**src/rtl/cycle_span_pkg.sv**
```systemverilog
// Shared definitions for the cycle-span capture block: FSM encoding,
// default sizing and the modular span helper.
package cycle_span_pkg;

   typedef enum logic {
      IDLE = 1'b0,
      RUN  = 1'b1
   } state_t;

   localparam int DEFAULT_WIDTH = 32;
   localparam int DEFAULT_DEPTH = 8;

   // Widest counter the span helper supports; callers truncate the result
   // to their own width, which keeps the subtraction modulo 2^WIDTH.
   localparam int SPAN_W = 64;

   // Elapsed cycles between two counter samples, wrapping modulo 2^SPAN_W.
   function automatic logic [SPAN_W-1:0] span(input logic [SPAN_W-1:0] cnt,
                                              input logic [SPAN_W-1:0] t0);
      return cnt - t0;
   endfunction

endpackage

```
**src/rtl/cycle_span_capture_span_fifo.sv**
```systemverilog
// Single-clock measurement FIFO with a registered head entry so the
// consumer sees data straight from flops. Full/empty come from the level
// counter; read/write pointers wrap naturally modulo DEPTH.
module span_fifo
   import cycle_span_pkg::*;
#(
   parameter int WIDTH = DEFAULT_WIDTH,
   parameter int DEPTH = DEFAULT_DEPTH,
   parameter int AW    = $clog2(DEPTH)
) (
   input  logic             clk,
   input  logic             rst,
   input  logic             push,
   input  logic [WIDTH-1:0] push_data,
   output logic             push_accept,
   input  logic             pop_ready,
   output logic             head_valid,
   output logic [WIDTH-1:0] head_data,
   output logic [AW:0]      level
);

   localparam logic [AW:0]   LVL_ONE  = (AW+1)'(1);
   localparam logic [AW:0]   LVL_FULL = (AW+1)'(DEPTH);
   localparam logic [AW-1:0] PTR_ONE  = AW'(1);

   logic [WIDTH-1:0] mem_q [DEPTH];
   logic [AW-1:0]    wr_ptr_q, wr_ptr_d;
   logic [AW-1:0]    rd_ptr_q, rd_ptr_d;
   logic [AW-1:0]    rd_next;
   logic [AW:0]      level_q, level_d;
   logic [WIDTH-1:0] head_q, head_d;
   logic             empty;
   logic             full;
   logic             pop;

   assign empty       = (level_q == '0);
   assign full        = (level_q == LVL_FULL);
   assign pop         = !empty && pop_ready;
   assign push_accept = push && (!full || pop);
   assign rd_next     = rd_ptr_q + PTR_ONE;

   assign head_valid  = !empty;
   assign head_data   = head_q;
   assign level       = level_q;

   // Next pointers, occupancy and head entry from this cycle's push/pop.
   always_comb begin
      wr_ptr_d = wr_ptr_q;
      rd_ptr_d = rd_ptr_q;
      level_d  = level_q;
      head_d   = head_q;

      if (push_accept) begin
         wr_ptr_d = wr_ptr_q + PTR_ONE;
      end
      if (pop) begin
         rd_ptr_d = rd_next;
      end

      case ({push_accept, pop})
         2'b10:   level_d = level_q + LVL_ONE;
         2'b01:   level_d = level_q - LVL_ONE;
         default: level_d = level_q;
      endcase

      // The entry behind the head is either already stored, or is the one
      // being written right now when only a single entry was queued.
      if (pop) begin
         if (level_q > LVL_ONE) begin
            head_d = mem_q[rd_next];
         end else if (push_accept) begin
            head_d = push_data;
         end
      end else if (empty && push_accept) begin
         head_d = push_data;
      end
   end

   // Storage array; contents are meaningless until counted in by level.
   always_ff @(posedge clk) begin
      if (push_accept) begin
         mem_q[wr_ptr_q] <= push_data;
      end
   end

   // Pointer, occupancy and head registers.
   always_ff @(posedge clk or posedge rst) begin
      if (rst) begin
         wr_ptr_q <= '0;
         rd_ptr_q <= '0;
         level_q  <= '0;
         head_q   <= '0;
      end else begin
         wr_ptr_q <= wr_ptr_d;
         rd_ptr_q <= rd_ptr_d;
         level_q  <= level_d;
         head_q   <= head_d;
      end
   end

endmodule

```
**src/rtl/cycle_span_capture.sv**
```systemverilog
// Turns start/stop pulses into elapsed-cycle measurements taken from the
// free-running counter and queues them for the host. A start+stop pair
// while running acts as a lap: the span is recorded and timing restarts.
module cycle_span_capture
   import cycle_span_pkg::*;
#(
   parameter int WIDTH = DEFAULT_WIDTH,
   parameter int DEPTH = DEFAULT_DEPTH,
   parameter int AW    = $clog2(DEPTH)
) (
   input  logic             clk,
   input  logic             rst,
   input  logic [WIDTH-1:0] cnt_in,
   input  logic             start,
   input  logic             stop,
   output logic             m_valid,
   input  logic             m_ready,
   output logic [WIDTH-1:0] m_data,
   output logic             busy,
   output logic [AW:0]      level,
   output logic             overflow,
   input  logic             clr_ovf
);

   state_t           state_q, state_d;
   logic [WIDTH-1:0] t0_q, t0_d;
   logic             busy_q, busy_d;
   logic             ovf_q, ovf_d;
   logic [WIDTH-1:0] elapsed;
   logic             push_req;
   logic             push_accept;

   // Truncating the wide modular difference gives the WIDTH-bit wrap result.
   assign elapsed  = WIDTH'(span(SPAN_W'(cnt_in), SPAN_W'(t0_q)));

   assign busy     = busy_q;
   assign overflow = ovf_q;

   // Measurement FSM: decide next state, new t0 and whether to record a span.
   always_comb begin
      state_d  = state_q;
      t0_d     = t0_q;
      push_req = 1'b0;

      case (state_q)
         IDLE: begin
            if (start) begin
               t0_d    = cnt_in;
               state_d = RUN;
            end
         end
         RUN: begin
            if (stop) begin
               push_req = 1'b1;
               if (start) begin
                  t0_d = cnt_in;
               end else begin
                  state_d = IDLE;
               end
            end
         end
         default: state_d = IDLE;
      endcase

      busy_d = (state_d == RUN);
   end

   // Sticky overflow: a dropped measurement beats a clear in the same cycle.
   always_comb begin
      ovf_d = ovf_q;
      if (push_req && !push_accept) begin
         ovf_d = 1'b1;
      end else if (clr_ovf) begin
         ovf_d = 1'b0;
      end
   end

   // FSM, start timestamp, busy and overflow registers.
   always_ff @(posedge clk or posedge rst) begin
      if (rst) begin
         state_q <= IDLE;
         t0_q    <= '0;
         busy_q  <= 1'b0;
         ovf_q   <= 1'b0;
      end else begin
         state_q <= state_d;
         t0_q    <= t0_d;
         busy_q  <= busy_d;
         ovf_q   <= ovf_d;
      end
   end

   span_fifo #(
      .WIDTH (WIDTH),
      .DEPTH (DEPTH),
      .AW    (AW)
   ) u_fifo (
      .clk         (clk),
      .rst         (rst),
      .push        (push_req),
      .push_data   (elapsed),
      .push_accept (push_accept),
      .pop_ready   (m_ready),
      .head_valid  (m_valid),
      .head_data   (m_data),
      .level       (level)
   );

endmodule

```
**config.mk**
```make
export PLATFORM = asap7
export DESIGN_NAME = cycle_span_capture
export DESIGN_NICKNAME = d
export VERILOG_FILES = /design/src/rtl/cycle_span_pkg.sv /design/src/rtl/cycle_span_capture_span_fifo.sv /design/src/rtl/cycle_span_capture.sv
export SDC_FILE = /design/constraint.sdc
export NUM_CORES = 1
export LEC_CHECK = 0
export BUFFER_PORTS_ARGS = -buffer_cell BUFx2_ASAP7_75t_R
export CAP_MARGIN = 20
export CORE_UTILIZATION = 35
export CORNER = BC
export CTS_CLUSTER_DIAMETER = 30
export DETAILED_ROUTE_END_ITERATION = 8
export PLACE_DENSITY = 0.62
export SYNTH_ARGS = -nofsm -noshare
export SYNTH_HDL_FRONTEND = slang
export SYNTH_SLANG_ARGS = --single-unit
```
**constraint.sdc**
```tcl
# times in ps, capacitances in fF
create_clock -name clk -period 295 [get_ports clk]
set_input_delay 44.25 -clock clk [delete_from_list [all_inputs] [get_ports clk]]
set_output_delay 44.25 -clock clk [all_outputs]
set_load 1 [all_outputs]
```
* Word level (Yosys, flattened, before mapping)
Memory sizes are Yosys's and may differ from the RTL's.
Index checks and enable logic that the tools add are counted.
** Storage, ports and cells
- RAM bits :: 256
- Register bits after elaboration :: 76
- Memories kept :: 1
** Memories
- u_fifo.mem_q :: depth 8, width 32, rd ports 1, clocked after Yosys merged registers in 0, write ports 1, RTL line cycle_span_capture_span_fifo.sv:26 : logic [WIDTH-1:0] mem_q [DEPTH];
** Operators by class
- Bitwise gates (word level) :: 1
- Muxes and demuxes :: 17
- Reductions and logical operators :: 13
- Equal/unequal tests :: 5
- $lt $le $gt $ge :: 1
- Add/sub/neg operators :: 5
** Operators by type and width (count)
- $mux W32 :: 6
- $pmux W32 S2 :: 1
- $sub A32 B32 Y32 :: 1
- $mux W1 :: 8
- $pmux W4 S2 :: 1
- $add A3 B1 Y3 const B :: 2
- $reduce_bool A2 Y1 :: 3
- $add A4 B1 Y4 const B :: 1
- $eq A4 B4 Y1 const B :: 1
- $gt A4 B1 Y1 const B :: 1
- $logic_and A1 B1 Y1 :: 4
- $logic_not A4 Y1 :: 1
- $sub A4 B1 Y4 const B :: 1
- $logic_not A1 Y1 :: 3
- $ne A3 B3 Y1 const B :: 1
- $eq A2 B1 Y1 const B :: 1
- $eq A2 B2 Y1 const B :: 1
- $ne A2 B2 Y1 const B :: 1
- $pmux W1 S2 :: 1
- $reduce_and A2 Y1 :: 1
- $logic_or A1 B1 Y1 :: 1
- $not A1 Y1 :: 1

* Longest topological paths before layout
- Depth after elaboration :: 8
- Gate-level depth with buffers :: 10
- Depth with buffers taken out :: 10

* Modules after synthesis
Synthesis repeated with hierarchy kept, for this count alone.
** Second synthesis, totals
- Cells, all modules :: 1879
- Area total of the unflattened synthesis :: 252.526 µm²
** Modules (own cells, without submodules)
- span_fifo :: cells an instance 1476, times used 1, area each 198.769 µm², seq. area each 90.571 µm²
- cycle_span_capture :: cells an instance 403, times used 1, area each 53.756 µm², seq. area each 12.889 µm²

* Least setup slack after synthesis
Ideal clock, no wire load.
- Path type :: flip-flop to flip-flop
- Start :: register t0_q[1]
- End :: memory u_fifo.mem_q[3][30] (netlist name)
- Setup time :: 15.1 ps
- Stages on the path, launching flop included :: 11
- Slack :: 6.7 ps
- Arrival time :: 273.3 ps
- Data required time :: 279.9 ps
- Clock period less this slack :: 288.3 ps
- Buffers on the path :: 0
- Cell sequence :: DFFASRHQNx1 INVx1 FAx1 MAJx2 OA211x2 AO211x2 AO32x1 AO31x2 AO221x1 XOR2x2 OA21x2
** On the way
- Word-level cells in the longest chain between the ends :: 1
** RTL lines
- start: declaration :: RTL line cycle_span_capture.sv:26 : logic [WIDTH-1:0] t0_q, t0_d;
- start signal: assignment :: RTL line cycle_span_capture.sv:87 : t0_q <= t0_d;
- $sub A32 B32 Y32 :: RTL line cycle_span_pkg.sv:20 : return cnt - t0;
- end: declaration :: RTL line cycle_span_capture_span_fifo.sv:26
Every way passes these cells.

* Worst setup path in the final report
- Start :: register t0_q[0]
- End :: register u_fifo.head_q[30], in the netlist u_fifo.head_data[30]
** On the way
- Word-level cells in the longest chain between the ends :: 4
** RTL lines
- $sub A32 B32 Y32 (*) :: RTL line cycle_span_pkg.sv:20
- $mux W32 :: RTL line cycle_span_capture_span_fifo.sv:71 : end else if (push_accept) begin
- $mux W32 :: RTL line cycle_span_capture_span_fifo.sv:69 : if (level_q > LVL_ONE) begin
- $mux W32 (*) :: RTL line cycle_span_capture_span_fifo.sv:68 : if (pop) begin
- end signal: assignment :: RTL line cycle_span_capture_span_fifo.sv:92 : head_q <= '0;
- end signal: assignment :: RTL line cycle_span_capture_span_fifo.sv:97 : head_q <= head_d;
- end: declaration :: RTL line cycle_span_capture_span_fifo.sv:31 : logic [WIDTH-1:0] head_q, head_d;
Every way passes the cells marked *; elsewhere a longest branch is shown, timed or not. The select of a mux whose other input is x is not followed.
A chain may end at the register's enable or synchronous reset.

==> results.sh <==
export IMPL_path_class="flip-flop to flip-flop"
export IMPL_min_path_type="input pin to flip-flop"
export IMPL_crit_family="compound AO/OA/AOI/OAI gates"
export IMPL_rsz0062_at_grt="yes"
export IMPL_pin_count=77
export IMPL_die_w_um=28.42
export IMPL_num_rows=97
export IMPL_dp_hpwl_um=3518
export IMPL_grt_pass1_vias=14860
export IMPL_synth_distinct_cells=42
export IMPL_routed_wirelength_um=5242
export IMPL_fin_cells=2165
export IMPL_placed_area_um2=258.6
export IMPL_ir_drop_v=0.007778
export IMPL_reg2reg_depth=10
export IMPL_r2r_end="u_fifo.head_data[30]$_DFFE_PP0P_"
export IMPL_path_depth=10
export IMPL_dr_pass1_iters=4
export IMPL_cts_buffers=19
export IMPL_fin_crit_sh_pct=98.38
export IMPL_htreeDepth=1
export IMPL_synth_area_leaders="DFFHQNx1 (31%), OA21x2 (17%), DFFASRHQNx1 (12%)"
export IMPL_required_ps=345
export IMPL_crit_buf_inv=0
export IMPL_vias=16400
export IMPL_fill_cells=3191
export IMPL_synth_top_cell_area_share_pct=30.55
export IMPL_clk_latency_ps=68
export IMPL_cpPeakStageDelay_ps=45
export IMPL_syn_inst=1754
export IMPL_status="finished, final reports clean"
export IMPL_port_buffers=76
export IMPL_post_drt_wl_per_cell_um=2.421
export IMPL_ys_ff_latch=332
export IMPL_hold_viol=0
export IMPL_start_kind="flip-flop"
export IMPL_synthesis_area_um2=244.4
export IMPL_p_leak_nw=160.7
export IMPL_synthArstFlopShare_pct=22.89
export IMPL_fin_area_um2=269.0
export IMPL_crit_end="u_fifo.head_data[30]$_DFFE_PP0P_"
export IMPL_r2r_setup_slack_ps=5
export IMPL_worst_ep_arrival_time_ps=340
export IMPL_grt_pass1_wl_um=8053
export IMPL_via_per_inst=7.576
export IMPL_clock_path_buffers=3
export IMPL_slowest_stage="DFFASRHQNx1"
export IMPL_critPathMaxFanout=9
export IMPL_fin_crit_ps=290.2
export IMPL_drive_above_1_share_pct=42.20
export IMPL_regArea_um2=103.5
export IMPL_coreArea_um2=690.2
export IMPL_power_density_nw_per_um2=33870
export IMPL_clkTransAtPathRegs_ps=14
export IMPL_grt_use_total_pct=7.690
export IMPL_skew_ps=7.819
export IMPL_cts_tree="built"
export IMPL_seq_area_frac_synth_pct=42.33
export IMPL_num_nets_final=1949
export IMPL_slew_viol_final=0
export IMPL_end_kind="flip-flop"
export IMPL_crit_chain="NOR2x1 -> FAx1 -> MAJx2 -> OA211x2 -> AO211x2 -> AO32x1 -> AO31x2 -> AO221x1 -> XOR2x2 -> AO21x2"
export IMPL_multi_input_area_um2=130.2
export IMPL_timing_fmax_ghz=3.446
export IMPL_avgSynthCellArea_um2=0.1393
export IMPL_setup_viol=0
export IMPL_die_h_um=28.42
export IMPL_worst_pin_slew_ps=171.1
export IMPL_synth_top_area_cell="DFFHQNx1"
export IMPL_synth_ff_type="DFFHQNx1"
export IMPL_r2r_start="t0_q[0]$_DFFE_PP0P_"
export IMPL_routabilityCongestion=0.5848
export IMPL_critPathLaunch="t0_q[0]$_DFFE_PP0P_"
export IMPL_antenna_cells=0
export IMPL_die_area_um2=807.9
export IMPL_dpl_cell_count=2093
export IMPL_grt_max_degree=77
export IMPL_drc_errors=0
export IMPL_overflow=0
export IMPL_relSlewSlack_pct=46.52
export IMPL_clkSinkCount=332
export IMPL_yosys_warnings=1
export IMPL_root_buffer="BUFx8"
export IMPL_syn_to_final_growth_pct=10.06
export IMPL_ant_nets=0
export IMPL_drv_cap=0
export IMPL_power_mw=9.111
export IMPL_start_util_pct=35.41
export IMPL_drtIter0Drc=305
sequential cells by signal, indices dropped and copies added (netlist names):
| register | flops |
|---|---|
| u_fifo.mem_q | 256 |
| overflow | 1 |
| busy | 1 |
| t0_q | 32 |
| u_fifo.wr_ptr_q | 3 |
| u_fifo.head_data | 32 |
| u_fifo.rd_ptr_q | 3 |
| u_fifo.level | 4 |
logic make-up (layout without fill, tap and decap cells):
logic type	Yosys count	after routing	synth area share, %
AO/OA/AOI/OAI	720	720	31.62
AND/OR/NAND/NOR	441	441	16.00
buffers and inverters	174	266	4.546
adder cells (fa/ha/maj)	17	17	0.9426
other	1	76	0.01790
XOR/XNOR	69	70	4.540
flip-flops	332	332	42.33
worst min-delay path, cell delays in order:
cell    delay (ps)
BUFx2           11
BUFx3           13
OA21x2          16
final cells by class:
cell class	count	share of cell area, %
clock buffer	28	2.499
sequential	332	38.46
tie	76	1.236
clock inverter	5	0.2331
tap	243	2.634
inverter	57	0.9323
multi-input combinational	1248	48.41
timing repair buffer	176	5.588
power by group:
part	internal (mW)	total [mW]	leakage, nW	switching, mW
sequential	3.06	3.62	45.5	0.560
combinational	2.39	4.25	108	1.86
clock	0.635	1.24	6.83	0.602
total	6.09	9.11	161	3.02
routing by layer:
layer / vias to the layer above / wire, um / track usage [%] / part of all wire [%]
M7: - / 0 / 0.006944 / 0
M6: 0 / 0 / 0.01540 / 0
M5: 0 / 104 / 1.219 / 2.0
M4: 78 / 359 / 1.420 / 6.8
M3: 642 / 2514 / 15.57 / 48
M2: 9374 / 2263 / 19.17 / 43
M1: 6308 / - / - / -
Yosys cell counts (all sizes together), types with 2 or more instances:
cell and instances:
OA21 411, NAND2 307, DFFHQN 256, BUF 117, AO21 116, DFFASRHQN 76
AO22 63, INV 57, AND2 47, XOR2 44, OAI21 43, XNOR2 25
AND3 22, OR3 22, AOI21 20, OA211 20, AO32 19, MAJ 16
OR2 14, NOR2 11, AND4 10, AO221 9, AO31 4, AOI211 3
NAND3 3, OA222 3, OA22 3, OR4 3, OA221 2
stage by stage:
stage	worst slack (ps)	utilization, %	hold slack (ps)	setup TNS (ps)
3_3_place_gp	-3.321	37.47	38.06	-40.14
5_1_grt	-0.6629	38.97	2.292	-0.6629
4_1_cts	3.428	38.93	0.7894	0
6_report	4.779	38.97	4.057	0
3_5_place_dp	-3.840	37.47	38.66	-64.45
2_1_floorplan	6.678	-	36.87	0
layout by cell type (no fill, tap or decap), types with 11 or more instances in the layout:
| master | synthesis | routed |
|---|---|---|
| BUFx6f | 0 | 22 |
| AO21x1 | 115 | 114 |
| XOR2x2 | 42 | 42 |
| BUFx3 | 3 | 41 |
| OR3x1 | 22 | 16 |
| DFFHQNx1 | 256 | 256 |
| DFFASRHQNx1 | 76 | 76 |
| BUFx2 | 113 | 118 |
| MAJx2 | 16 | 16 |
| AOI21x1 | 20 | 20 |
| AND3x1 | 21 | 21 |
| AO22x1 | 63 | 63 |
| OAI21x1 | 43 | 43 |
| OA211x2 | 20 | 20 |
| TIEHIx1 | 1 | 76 |
| NAND2x1 | 307 | 304 |
| AO32x1 | 19 | 19 |
| INVx1 | 57 | 56 |
| OA21x2 | 411 | 411 |
| AND2x2 | 47 | 47 |
| BUFx16f | 0 | 16 |
| XNOR2x2 | 25 | 25 |
| OR2x2 | 14 | 14 |
| NOR2x1 | 11 | 11 |
worst min path at each step:
stage,start,endpoint,slack [ps],cells past startpoint
final,cnt_in[1],t0_q[1]$_DFFE_PP0P_,4,3
after global routing,cnt_in[31],t0_q[31]$_DFFE_PP0P_,2,3
after CTS,cnt_in[1],t0_q[1]$_DFFE_PP0P_,0.8,3
after detailed placement,overflow$_DFFE_PP0P_,overflow$_DFFE_PP0P_,39,1
after global placement,overflow$_DFFE_PP0P_,overflow$_DFFE_PP0P_,38,1
after floorplan,overflow$_DFFE_PP0P_,overflow$_DFFE_PP0P_,37,1
timing repair:
item | in CTS | in global routing
hold buffers | 37 | 0
gates resized for setup | 0 | 1
endpoints found under the hold margin | 34 | 0
endpoints found under the setup margin | 0 | 2
setup buffers | 0 | 1
No activity file was read; power rests on OpenSTA's default activity.
